===== src/rtl/vga_write_arbiter_pkg.sv =====
// Shared constants and types for the VGA pixel-write arbiter.
package vga_write_arbiter_pkg;

  localparam int REQ_ANIM   = 0;
  localparam int REQ_MAP    = 1;
  localparam int REQ_SPRITE = 2;

  localparam int X_W = 9;
  localparam int Y_W = 8;
  localparam int C_W = 3;

  localparam int SCREEN_W = 320;
  localparam int SCREEN_H = 240;

  typedef enum logic {
    IDLE = 1'b0,
    OWN  = 1'b1
  } arb_state_t;

  // Counter must hold 0..max_burst; never narrower than one bit.
  function automatic int cnt_width(input int max_burst);
    return (max_burst < 1) ? 1 : $clog2(max_burst + 1);
  endfunction

endpackage


===== src/rtl/vga_write_arbiter_if.sv =====
// Producer-side request/pixel bus and the arbitrated VGA write port.
interface vga_write_arbiter_if #(
  parameter int NREQ = 3,
  parameter int X_W  = vga_write_arbiter_pkg::X_W,
  parameter int Y_W  = vga_write_arbiter_pkg::Y_W,
  parameter int C_W  = vga_write_arbiter_pkg::C_W
);
  import vga_write_arbiter_pkg::*;

  logic [NREQ-1:0]     req;
  logic [NREQ-1:0]     pix_valid;
  logic [NREQ*X_W-1:0] pix_x;
  logic [NREQ*Y_W-1:0] pix_y;
  logic [NREQ*C_W-1:0] pix_color;
  logic [NREQ-1:0]     gnt;
  logic [NREQ-1:0]     accept;
  logic                busy;
  logic                plot;
  logic [X_W-1:0]      X;
  logic [Y_W-1:0]      Y;
  logic [C_W-1:0]      color;

  modport master (
    output req, pix_valid, pix_x, pix_y, pix_color,
    input  gnt, accept, busy, plot, X, Y, color
  );

  modport slave (
    input  req, pix_valid, pix_x, pix_y, pix_color,
    output gnt, accept, busy, plot, X, Y, color
  );

endinterface


===== src/rtl/vga_write_arbiter_priority_pick.sv =====
// Lowest-index-wins pick over (req & mask): one-hot, valid and encoded index.
module priority_pick #(
  parameter int NREQ  = 3,
  parameter int IDX_W = 2
) (
  input  logic [NREQ-1:0]  req,
  input  logic [NREQ-1:0]  mask,
  output logic [NREQ-1:0]  gnt,
  output logic             valid,
  output logic [IDX_W-1:0] idx
);
  import vga_write_arbiter_pkg::*;

  always_comb begin
    gnt   = '0;
    valid = 1'b0;
    idx   = '0;
    // Scan downward so the lowest set index is the one left standing.
    for (int i = NREQ - 1; i >= 0; i--) begin
      if (req[i] && mask[i]) begin
        gnt    = '0;
        gnt[i] = 1'b1;
        valid  = 1'b1;
        idx    = IDX_W'(i);
      end
    end
  end

endmodule


===== src/rtl/vga_write_arbiter.sv =====
// Burst-locked, boundedly-preemptible arbiter for the shared VGA pixel port,
// with a registered, screen-clipping output stage.
module vga_write_arbiter #(
  parameter int NREQ      = 3,
  parameter int X_W       = vga_write_arbiter_pkg::X_W,
  parameter int Y_W       = vga_write_arbiter_pkg::Y_W,
  parameter int C_W       = vga_write_arbiter_pkg::C_W,
  parameter int SCREEN_W  = vga_write_arbiter_pkg::SCREEN_W,
  parameter int SCREEN_H  = vga_write_arbiter_pkg::SCREEN_H,
  parameter int MAX_BURST = 64
) (
  input  logic               clock,
  input  logic               resetn,
  vga_write_arbiter_if.slave bus
);
  import vga_write_arbiter_pkg::*;

  localparam int IDX_W = (NREQ > 1) ? $clog2(NREQ) : 1;
  localparam int CNT_W = cnt_width(MAX_BURST);
  localparam logic [CNT_W-1:0] CNT_MAX = CNT_W'(MAX_BURST);

  arb_state_t       state;
  logic [IDX_W-1:0] owner;
  logic [NREQ-1:0]  gnt_q;
  logic [CNT_W-1:0] burst_cnt;
  logic             plot_q;
  logic [X_W-1:0]   x_q;
  logic [Y_W-1:0]   y_q;
  logic [C_W-1:0]   c_q;

  logic [NREQ-1:0]  accept;
  logic             own_acc, owner_req, reach_max, in_range;
  logic [X_W-1:0]   own_x;
  logic [Y_W-1:0]   own_y;
  logic [C_W-1:0]   own_c;

  logic [NREQ-1:0]  rel_mask, rel_gnt, pre_mask, pre_gnt;
  logic             rel_vld, pre_vld;
  logic [IDX_W-1:0] rel_idx, pre_idx;

  // gnt_q is one-hot (or zero), so any accept bit is the owner's.
  assign accept    = gnt_q & bus.pix_valid;
  assign own_acc   = |accept;
  assign owner_req = |(bus.req & gnt_q);

  assign own_x = bus.pix_x[32'(owner)*X_W +: X_W];
  assign own_y = bus.pix_y[32'(owner)*Y_W +: Y_W];
  assign own_c = bus.pix_color[32'(owner)*C_W +: C_W];
  assign in_range = (32'(own_x) < SCREEN_W) && (32'(own_y) < SCREEN_H);

  // Release candidates exclude the owner; preemption candidates are the
  // indices strictly below the owner (one-hot minus one).
  assign rel_mask = (state == IDLE) ? '1 : ~gnt_q;
  assign pre_mask = gnt_q - NREQ'(1);

  // Preempt once the accepted count, including this edge's pixel, reaches
  // the limit: the owner's next pixel is then held, not consumed.
  assign reach_max = (MAX_BURST != 0) &&
                     ((burst_cnt == CNT_MAX) ||
                      ((burst_cnt == CNT_MAX - CNT_W'(1)) && own_acc));

  priority_pick #(.NREQ(NREQ), .IDX_W(IDX_W)) u_rel_pick (
    .req(bus.req), .mask(rel_mask), .gnt(rel_gnt), .valid(rel_vld), .idx(rel_idx)
  );

  priority_pick #(.NREQ(NREQ), .IDX_W(IDX_W)) u_pre_pick (
    .req(bus.req), .mask(pre_mask), .gnt(pre_gnt), .valid(pre_vld), .idx(pre_idx)
  );

  always_ff @(posedge clock or negedge resetn) begin
    if (!resetn) begin
      state     <= IDLE;
      owner     <= '0;
      gnt_q     <= '0;
      burst_cnt <= '0;
    end else begin
      case (state)
        IDLE: begin
          if (rel_vld) begin
            state     <= OWN;
            owner     <= rel_idx;
            gnt_q     <= rel_gnt;
            burst_cnt <= '0;
          end
        end
        OWN: begin
          if (!owner_req) begin
            burst_cnt <= '0;
            if (rel_vld) begin
              owner <= rel_idx;
              gnt_q <= rel_gnt;
            end else begin
              state <= IDLE;
              gnt_q <= '0;
            end
          end else if (reach_max && pre_vld) begin
            owner     <= pre_idx;
            gnt_q     <= pre_gnt;
            burst_cnt <= '0;
          end else if (own_acc && (burst_cnt != CNT_MAX)) begin
            burst_cnt <= burst_cnt + CNT_W'(1);
          end
        end
        default: begin
          state <= IDLE;
          gnt_q <= '0;
        end
      endcase
    end
  end

  // Off-screen pixels are consumed but never strobed; coordinates hold.
  always_ff @(posedge clock or negedge resetn) begin
    if (!resetn) begin
      plot_q <= 1'b0;
      x_q    <= '0;
      y_q    <= '0;
      c_q    <= '0;
    end else begin
      plot_q <= own_acc && in_range;
      if (own_acc && in_range) begin
        x_q <= own_x;
        y_q <= own_y;
        c_q <= own_c;
      end
    end
  end

  assign bus.gnt    = gnt_q;
  assign bus.accept = accept;
  assign bus.busy   = (state == OWN);
  assign bus.plot   = plot_q;
  assign bus.X      = x_q;
  assign bus.Y      = y_q;
  assign bus.color  = c_q;

endmodule


===== src/flat_wrapper.sv =====
// flat-port wrapper written by rule: the top's interface ports become plain ports
module vga_write_arbiter_flat import vga_write_arbiter_pkg::*;
#(
  parameter int NREQ      = 3,
  parameter int X_W       = vga_write_arbiter_pkg::X_W,
  parameter int Y_W       = vga_write_arbiter_pkg::Y_W,
  parameter int C_W       = vga_write_arbiter_pkg::C_W,
  parameter int SCREEN_W  = vga_write_arbiter_pkg::SCREEN_W,
  parameter int SCREEN_H  = vga_write_arbiter_pkg::SCREEN_H,
  parameter int MAX_BURST = 64
)
  (clock, resetn, bus_req, bus_pix_valid, bus_pix_x, bus_pix_y, bus_pix_color, bus_gnt, bus_accept, bus_busy, bus_plot, bus_X, bus_Y, bus_color);
  vga_write_arbiter_if #(.NREQ(NREQ), .X_W(X_W), .Y_W(Y_W), .C_W(C_W)) bus_i ();
  input  logic clock;
  input  logic resetn;
  input wire logic [$bits(bus_i.req)-1:0] bus_req;
  input wire logic [$bits(bus_i.pix_valid)-1:0] bus_pix_valid;
  input wire logic [$bits(bus_i.pix_x)-1:0] bus_pix_x;
  input wire logic [$bits(bus_i.pix_y)-1:0] bus_pix_y;
  input wire logic [$bits(bus_i.pix_color)-1:0] bus_pix_color;
  output wire logic [$bits(bus_i.gnt)-1:0] bus_gnt;
  output wire logic [$bits(bus_i.accept)-1:0] bus_accept;
  output wire logic [$bits(bus_i.busy)-1:0] bus_busy;
  output wire logic [$bits(bus_i.plot)-1:0] bus_plot;
  output wire logic [$bits(bus_i.X)-1:0] bus_X;
  output wire logic [$bits(bus_i.Y)-1:0] bus_Y;
  output wire logic [$bits(bus_i.color)-1:0] bus_color;
  assign bus_i.req = bus_req;
  assign bus_i.pix_valid = bus_pix_valid;
  assign bus_i.pix_x = bus_pix_x;
  assign bus_i.pix_y = bus_pix_y;
  assign bus_i.pix_color = bus_pix_color;
  assign bus_gnt = bus_i.gnt;
  assign bus_accept = bus_i.accept;
  assign bus_busy = bus_i.busy;
  assign bus_plot = bus_i.plot;
  assign bus_X = bus_i.X;
  assign bus_Y = bus_i.Y;
  assign bus_color = bus_i.color;
  vga_write_arbiter #(.NREQ(NREQ), .X_W(X_W), .Y_W(Y_W), .C_W(C_W), .SCREEN_W(SCREEN_W), .SCREEN_H(SCREEN_H), .MAX_BURST(MAX_BURST)) u_core (.clock(clock), .resetn(resetn), .bus(bus_i));
endmodule

===== config.mk =====
export PLATFORM = asap7
export DESIGN_NAME = vga_write_arbiter_flat
export DESIGN_NICKNAME = d
export VERILOG_FILES = /design/src/rtl/vga_write_arbiter_pkg.sv /design/src/rtl/vga_write_arbiter_if.sv /design/src/rtl/vga_write_arbiter_priority_pick.sv /design/src/rtl/vga_write_arbiter.sv /design/src/flat_wrapper.sv
export SDC_FILE = /design/constraint.sdc
export NUM_CORES = 1
export LEC_CHECK = 0
export ABC_AREA = 1
export CORE_MARGIN = 1.5
export CORE_UTILIZATION = 55
export CORNER = WC
export CTS_BUF_LIST = BUFx8_ASAP7_75t_R
export DETAILED_ROUTE_END_ITERATION = 12
export DONT_BUFFER_PORTS = 1
export PLACE_DENSITY = 0.73
export SETUP_SLACK_MARGIN = 40.0
export SLEW_MARGIN = 20
export SYNTH_ARGS = -nofsm -noshare
export SYNTH_HDL_FRONTEND = slang
export SYNTH_HIERARCHICAL = 1
export SYNTH_MINIMUM_KEEP_SIZE = 0
export SYNTH_SLANG_ARGS = --single-unit

===== constraint.sdc =====
# times in ps, capacitances in fF
create_clock -name clock -period 620 [get_ports clock]
set_input_delay 62 -clock clock [delete_from_list [all_inputs] [get_ports clock]]
set_output_delay 62 -clock clock [all_outputs]
set_load 3 [all_outputs]

==> results of run 1 <==
==> report_power, final <==
| group | leakage (nW) | switching, mW | internal (mW) |
|---|---|---|---|
| Sequential | 74.1 | 0.0134 | 0.0730 |
| Clock | 20.4 | 0.0201 | 0.0233 |
| Combinational | 370 | 0.168 | 0.0860 |
==> synthesized netlist by cell type (all sizes together) <==
library cell	instances
AND2	18
AND3	3
AO21	17
AOI21	10
AOI22	14
BUF	20
DFFASRHQN	34
INV	56
NAND2	54
NAND3	7
NOR2	28
NOR3	2
OA21	6
OAI21	62
OAI22	1
OR2	3
TIEHI	1
XNOR2	1
XOR2	5
==> worst paths after layout <==
check	endpoint	start	slack, ps
worst max-delay path	u_core/bus.Y[7]	u_core/owner[0]	71
worst min-delay path	u_core/bus.Y[6]	resetn	16
worst max register to register	u_core/bus.Y[7]	u_core/owner[0]	71
worst min register to register	u_core/bus.Y[6]	u_core/bus.Y[6]	86
max in group asynchronous	u_core/bus.X[1]	resetn	527
min in group clock	u_core/bus.X[0]	bus_pix_x[18]	25
==> worst max-delay path, cell delays in order, from the launching register on <==
cell and delay, ps:
DFFASRHQNx1 149, BUFx3 81, NAND2x1 28, NOR2x1 23, AOI21x1 22, AOI21x1 26
BUFx2 101, NOR3x1 50, AOI21x1 26
==> logic make-up after synthesis <==
family / after synthesis / synth area share (%)
AO/OA/AOI/OAI: 110 / 29.2
XOR/XNOR: 6 / 2.22
buffers and inverters: 76 / 12.1
flip-flops: 34 / 29.7
other: 1 / 0.101
AND/OR/NAND/NOR: 115 / 26.7
==> per-layer routing <==
layer  global-route usage [%]  vias up
M7                          0        -
M6                          0        0
M5                       3.56        0
M4                       3.54       60
M3                       15.9      184
M2                       15.2     1583
M1                          -     1152
==> what timing repair did <==
action                                  4_1_cts  5_1_grt
hold endpoints to repair                     47        6
endpoints found under the setup margin        0        7
hold buffers                                 14        1
setup buffers                                 0        5
==> flip-flops by register name (all words and copies together) (netlist names) <==
| name | count |
|---|---|
| u_core/bus.color | 3 |
| u_core/bus.gnt | 3 |
| u_core/bus.busy | 1 |
| u_core/bus.X | 9 |
| u_core/owner | 2 |
| u_core/bus.Y | 8 |
| u_core/burst_cnt | 7 |
| u_core/bus.plot | 1 |
==> area by class of cell <==
type	count	area share, %
clock buffer	5	1.82
clock inverter	3	0.515
inverter	56	5.76
multi-input combinational	231	52.5
sequential	34	26.8
tap	64	3.88
tie	34	3.09
timing repair buffer	31	5.67
==> impl_metrics.csv, run 1 <==
group,metric,value,unit
status,status,"completed",
global_route,first_global_vias,2930,
detailed_routing,drt-m2-wl,281,um
global_route,track_usage,7.79,%
detailed_routing,drc,0,
global_route,overflow,0,
cells_and_area,area_growth_syn_to_layout,10.8,%
cells_and_area,design_area,48.1,sq um
detailed_routing,dr.max_layer_used,"M5",
floorplanning,die_width,11.9,um
cells_and_area,stdcell_count,458,
cells_and_area,seq_area,12.9,sq um
cells_and_area,diodes,0,
detailed_routing,firstDrtPassIters,2,
timing,tns,0,ps
detailed_routing,viasPerCell,6.50,
place,placed_cells,428,
timing,fmax,1.82,GHz
yosys,avgSynthCellArea,0.127,sq um
cells_and_area,nFillCells,435,
worst_setup_path,crit_type,"reg -> reg",
detailed_routing,wl_m3,413,um
timing,layout_setup_ws,70.9,ps
worst_setup_path,start_kind,"flip-flop",
floorplanning,num_rows,32,
cts,cts-htree-levels,2,
cts,clk_pin_slew,24,ps
cts,clkLatencyLatePin,67,ps
yosys,yosysSeqAreaShare,29.7,%
yosys,synth.cell_area,43.4,sq um
floorplanning,initial_utilization,56.7,%
power_and_ir_drop,cellPowerDensity,7980,nW/um^2
cells_and_area,nets,461,
timing,worstMarginPinSlew,179,ps
detailed_routing,wirelength,883,um
detailed_routing,route.m4.wl,118,um
cts,clock_sinks,34,
cells_and_area,most-common-layout-cells,"OAI21x1, NAND2x1, INVx1",
yosys,synth_top_area_cell,"DFFASRHQNx1",
min_path,hold_path.class,"in -> async",
detailed_routing,num_vias,2979,
floorplanning,die_area,141,sq um
yosys,ys_seq_elements,34,
timing,setup_violations,0,
power_and_ir_drop,leakage,464,nW
timing,hold_viol,0,
cts,tritoncts,"built",
yosys,ys_top_cells_by_area,"DFFASRHQNx1, OAI21x1, NAND2x1, AOI22x1, INVx1",
global_route,grt_pass1_wl,1400,um
cells_and_area,multi_input_area,25.3,sq um
cells_and_area,fin_util,62.9,%
yosys,yosysTopAreaCellShare,29.7,%
yosys,synth_cell_types,31,
cts,cts_inserted_buffers,5,
power_and_ir_drop,finalPower,0.384,mW
detailed_routing,first_iter_violations,53,
yosys,synth_cells,342,
place,io_buffers,0,
timing,min_period,549,ps
worst_setup_path,cp_max_fo,19,
floorplanning,die-height,11.9,um
detailed_routing,wl_per_cell,1.93,um
cells_and_area,drive_gt1_share,24.1,%
power_and_ir_drop,ir_drop,2190,uV
detailed_routing,drtAntennaViolNets,0,
timing,slew_headroom,44.0,%
timing,min_period_over_period,88.6,%
floorplanning,coreArea,76.5,sq um
job,cap_violations,0,
yosys,ys_warn_count,35,
worst_setup_path,r2r_cells,8,
floorplanning,pin_count,96,
global_route,grt_max_degree,35,
place,gp_congestion,0.539,
worst_setup_path,crit_arrival,584,ps
cells_and_area,final_common_cell,"OAI21x1",
place,pre_cts_slack,49.3,ps
cts,cts-root-buf,"BUFx8",
cts,cts_resized,0,
cts,cts_max_path_buffers,2,
timing,rsz0062_at_grt,"no",
timing,hold-worst-slack,15.9,ps
place,dpl_cell_area,45.1,sq um
place,hpwl,716,um
worst_setup_path,end_kind,"flip-flop",
worst_setup_path,critPathRequiredTime,654,ps
timing,skew,2.99,ps
timing,finalMaxSlewViolations,0,
No activity file was read; power rests on OpenSTA's default activity.
==> inputs of run 2 (changes only) <==
- PLACE_DENSITY: 0.73 -> 0.81
==> impl_metrics.csv, run 2 (synthesis results as in run 1) <==
group,metric,value,unit
worst_setup_path,start_kind,"flip-flop",
cells_and_area,largest_reg_flops,9,
worst_setup_path,end_kind,"flip-flop",
timing,skew,2.72,ps
cells_and_area,final_common_cell,"OAI21x1",
timing,slew_headroom,44.3,%
power_and_ir_drop,swShare,51.8,%
place,io_buffers,0,
worst_setup_path,critPathRequiredTime,658,ps
power_and_ir_drop,leakage,464,nW
power_and_ir_drop,ir_drop,2130,uV
worst_setup_path,cp.buffers_inverters,4,
worst_setup_path,critPathMaxStageDelay,136,ps
floorplanning,initial_utilization,56.7,%
cells_and_area,design_area,48.1,sq um
cells_and_area,diodes,0,
worst_setup_path,crit_path_end,"u_core/burst_cnt[3]",
power_and_ir_drop,pwr-share-seq,22.1,%
global_route,grt_use_m4,2.94,%
global_route,grt_use_m2,15.7,%
worst_setup_path,crit_path_start,"u_core/bus.gnt[0]",
timing,hold-worst-slack,15.9,ps
detailed_routing,viasPerCell,6.54,
global_route,top_usage_layer,"M2",
global_route,grt_pass1_wl,1330,um
status,status,"completed",
floorplanning,pin_count,96,
timing,finalMaxSlewViolations,0,
worst_setup_path,slowest_stage,"DFFASRHQNx1",
worst_setup_path,path_common_cell,"OAI21x1",
worst_setup_path,cp_max_fo,13,
power_and_ir_drop,power_frac_comb,66.1,%
detailed_routing,first_iter_violations,50,
cts,cts-root-buf,"BUFx8",
detailed_routing,drtAntennaViolNets,0,
timing,fmax,1.90,GHz
global_route,grt_max_degree,35,
timing,setup_violations,0,
power_and_ir_drop,p_sw,0.200,mW
global_route,first_global_vias,2844,
detailed_routing,drc,0,
min_path,hold_path.class,"in -> async",
worst_setup_path,r2r-start,"u_core/bus.gnt[0]",
floorplanning,die-height,11.9,um
power_and_ir_drop,p_int,0.185,mW
timing,worstMarginPinSlew,178,ps
worst_setup_path,r2r_cells,10,
power_and_ir_drop,finalPower,0.386,mW
cells_and_area,nets,460,
detailed_routing,wl_per_cell,1.89,um
worst_setup_path,r2r_slack,93,ps
worst_setup_path,path_delay_family,"simple AND/OR/NAND/NOR gates",
detailed_routing,firstDrtPassIters,4,
power_and_ir_drop,clkPwrFrac,11.8,%
floorplanning,coreArea,76.5,sq um
cells_and_area,most-common-layout-cells,"OAI21x1, NAND2x1, INVx1",
floorplanning,die_area,141,sq um
cts,cts_max_path_buffers,2,
timing,hold_viol,0,
cells_and_area,area_growth_syn_to_layout,10.8,%
place,hpwl,700,um
cts,cts_inserted_buffers,5,
power_and_ir_drop,cellPowerDensity,8020,nW/um^2
cts,clkLatencyLatePin,67,ps
detailed_routing,num_vias,2989,
cts,cts_resized,0,
worst_setup_path,path_cells,"INVx4 -> NAND2x1 -> NAND2x2 -> NAND3x1 -> NOR2x1 -> INVx1 -> OAI21x1 -> BUFx6f -> BUFx2 -> OAI21x1",
cts,tritoncts,"built",
cells_and_area,fin_util,62.9,%
global_route,overflow,0,
worst_setup_path,crit_type,"reg -> reg",
detailed_routing,wirelength,863,um
worst_setup_path,r2r-end,"u_core/burst_cnt[3]",
timing,min_period_over_period,84.9,%
floorplanning,num_rows,32,
worst_setup_path,worstSetupPathDepth,10,
timing,rsz0062_at_grt,"no",
cts,cts-htree-levels,2,
cts,clock_sinks,34,
worst_setup_path,crit_arrival,564,ps
place,gp_congestion,0.546,
cells_and_area,drive_gt1_share,23.9,%
job,cap_violations,0,
cts,clk_pin_slew,23,ps
floorplanning,die_width,11.9,um
timing,tns,0,ps
global_route,grt_util_m3,14.3,%
place,dpl_cell_area,45.2,sq um
global_route,track_usage,7.39,%
timing,min_period,527,ps
## run 2: per-stage QoR
stage               setup WS, ps  cells
floorplan                    111    375
global placement            62.9    429
detailed placement          49.3    429
CTS                         47.4    451
global route                73.4    457
finish                      93.4    457
## run 2: cell type report
cell class                      count  area, sq um
Tie cell                           34         1.49
Sequential cell                    34         12.9
Clock inverter                      2        0.146
Fill cell                         384         28.4
Clock buffer                        6         1.05
Inverter                           56         2.77
Multi-Input combinational cell    231         25.3
Tap cell                           64         1.87
Timing Repair Buffer               30         2.64
## run 2: layer usage
layer  wire (um)  up-vias
M1             -     1151
M2           295     1589
M3           389      196
M4           112       51
M5            65        2
M6             0        0
M7             0        -
## run 2: how the worst min path moves through the flow
stage	from	to	slack, ps	cells past startpoint
5_1_grt	resetn	u_core/bus.color[0]	16	2
2_1_floorplan	resetn	u_core/burst_cnt[0]	34	0
4_1_cts	bus_pix_x[19]	u_core/bus.X[1]	25	3
3_5_place_dp	resetn	u_core/bus.color[0]	35	0
6_report	resetn	u_core/bus.color[0]	16	2
3_3_place_gp	resetn	u_core/bus.color[0]	35	0
## run 2: worst reg2reg max path: cells and delay by family, from the launching register on
family	cells	stage delay [ps]
DFF	1	136
and+or+nand+nor	4	165
buffers and inverters	4	152
AOI/OAI and AO/OA	2	45
## run 2: repair_timing
item,4_1_cts,5_1_grt
setup buffers,0,3
hold buffers,14,1
hold endpoints to repair,47,8
setup endpoints to repair,0,7
## run 2: power groups by stage
stage	Combinational [mW]	Clock (mW)	Sequential (mW)
5_1_grt	0.269	0.0474	0.0863
3_5_place_dp	0.250	0	0.0863
2_1_floorplan	0.245	0	0.0847
4_1_cts	0.252	0.0458	0.0854
6_report	0.255	0.0456	0.0853
3_3_place_gp	0.246	0	0.0861
==> inputs of run 3 (changes only) <==
- clock period: 620 -> 506 ps (I/O delays scaled with it)
==> impl_metrics.csv, run 3 (synthesis results as in run 1) <==
group,metric,value,unit
status,status,"completed",
power_and_ir_drop,p_int,0.235,mW
power_and_ir_drop,ir_drop,2620,uV
detailed_routing,first_iter_violations,42,
power_and_ir_drop,power_frac_comb,67.5,%
floorplanning,num_rows,32,
global_route,first_global_vias,2894,
detailed_routing,firstDrtPassIters,2,
cells_and_area,diodes,0,
cts,cts_max_path_buffers,2,
worst_setup_path,r2r_slack,45,ps
power_and_ir_drop,leakage,482,nW
worst_setup_path,critPathMaxStageDelay,119,ps
floorplanning,initial_utilization,56.7,%
place,pre_cts_slack,30.9,ps
cts,tritoncts,"built",
worst_setup_path,path_delay_family,"simple AND/OR/NAND/NOR gates",
timing,worstMarginPinSlew,137,ps
timing,min_period_over_period,91.1,%
timing,skew,2.74,ps
timing,setup_violations,0,
timing,hold-worst-slack,2.09,ps
global_route,overflow,0,
worst_setup_path,end_kind,"flip-flop",
timing,rsz0062_at_grt,"yes",
cts,clock_sinks,34,
job,cap_violations,0,
detailed_routing,wl_per_cell,1.91,um
power_and_ir_drop,cellPowerDensity,9840,nW/um^2
min_path,hold_path.class,"in -> async",
worst_setup_path,cp_max_fo,7,
detailed_routing,viasPerCell,6.57,
cells_and_area,drive_gt1_share,27.0,%
timing,layout_setup_ws,44.9,ps
floorplanning,die-height,11.9,um
global_route,grt_pass1_wl,1370,um
cts,cts-htree-levels,2,
global_route,track_usage,7.55,%
place,io_buffers,0,
detailed_routing,drc,0,
cts,cts-root-buf,"BUFx8",
place,hpwl,716,um
place,gp_congestion,0.548,
timing,finalMaxSlewViolations,0,
worst_setup_path,crit_type,"reg -> reg",
timing,min_period,461,ps
detailed_routing,wirelength,892,um
worst_setup_path,cp.buffers_inverters,1,
cts,cts_inserted_buffers,5,
cts,clkLatencyLatePin,66,ps
floorplanning,die_width,11.9,um
timing,fmax,2.17,GHz
timing,hold_viol,0,
worst_setup_path,crit_arrival,497,ps
worst_setup_path,start_kind,"flip-flop",
detailed_routing,num_vias,3077,
power_and_ir_drop,p_sw,0.249,mW
timing,slew_headroom,57.3,%
cells_and_area,nets,471,
cells_and_area,most-common-layout-cells,"OAI21x1, NAND2x1, INVx1",
global_route,grt_max_degree,35,
floorplanning,die_area,141,sq um
cells_and_area,final_common_cell,"OAI21x1",
power_and_ir_drop,clkPwrFrac,11.4,%
floorplanning,pin_count,96,
power_and_ir_drop,swShare,51.5,%
worst_setup_path,r2r_cells,10,
worst_setup_path,worstSetupPathDepth,10,
worst_setup_path,slowest_stage,"DFFASRHQNx1",
cells_and_area,area_growth_syn_to_layout,13.3,%
detailed_routing,drtAntennaViolNets,0,
cts,clk_pin_slew,22,ps
power_and_ir_drop,pwr-share-seq,21.1,%
worst_setup_path,critPathRequiredTime,541,ps
cells_and_area,largest_reg_flops,9,
floorplanning,coreArea,76.5,sq um
timing,tns,0,ps
worst_setup_path,path_cells,"NAND2x1 -> XOR2x2 -> NAND2x2 -> NAND3x1 -> NAND3x1 -> NAND2x2 -> NOR2x1 -> BUFx3 -> OAI21x1 -> OAI21x1",
==> run 3: cell type report <==
type,count,area (sq um)
clock inverters,2,0.146
repair buffers,41,3.54
flip-flops and latches,34,12.9
multi-input cells,231,25.4
fillers,413,27.3
tie cells,34,1.49
clock buffers,6,1.05
well taps,64,1.87
inverters,56,2.80
==> run 3: what timing repair did <==
action,4_1_cts,5_1_grt
setup buffers,1,4
cloned,0,1
pin swaps,0,1
gates resized for setup,2,9
endpoints found under the setup margin,8,33
hold buffers,14,1
hold endpoints to repair,47,5
==> run 3: power by group through the flow <==
stage                     clock [mW]  combinational [mW]  sequential, mW
after floorplan                    0               0.303           0.104
after global placement             0               0.311           0.103
after detailed placement           0               0.315           0.104
after CTS                     0.0557               0.320           0.102
after global routing          0.0582               0.344           0.103
final                         0.0551               0.327           0.102
==> run 3: metal layers <==
| layer | routed length [um] | track usage, % | vias up |
|---|---|---|---|
| M7 | 0 | 0 | - |
| M6 | 0 | 0 | 0 |
| M5 | 60 | 2.82 | 0 |
| M4 | 111 | 3.40 | 56 |
| M3 | 430 | 15.4 | 186 |
| M2 | 289 | 15.3 | 1663 |
| M1 | - | - | 1172 |
==> run 3: final timing paths <==
path | from | to
min | resetn | u_core/burst_cnt[4]
max | u_core/bus.gnt[0] | u_core/burst_cnt[6]
min in group clock | bus_pix_y[16] | u_core/bus.Y[0]
max in group asynchronous | resetn | u_core/bus.X[1]
max reg2reg | u_core/bus.gnt[0] | u_core/burst_cnt[6]
min reg2reg | u_core/bus.Y[6] | u_core/bus.Y[6]
==> run 3: per-stage QoR <==
stage | std cells | cell area (sq um) | power [mW] | utilization [%]
after floorplan | 375 | 45.1 | 0.406 | -
after global placement | 437 | 45.9 | 0.414 | 59.9
after detailed placement | 437 | 45.9 | 0.419 | 59.9
after CTS | 460 | 48.2 | 0.478 | 63.0
after global routing | 468 | 49.2 | 0.505 | 64.3
final | 468 | 49.2 | 0.484 | 64.3
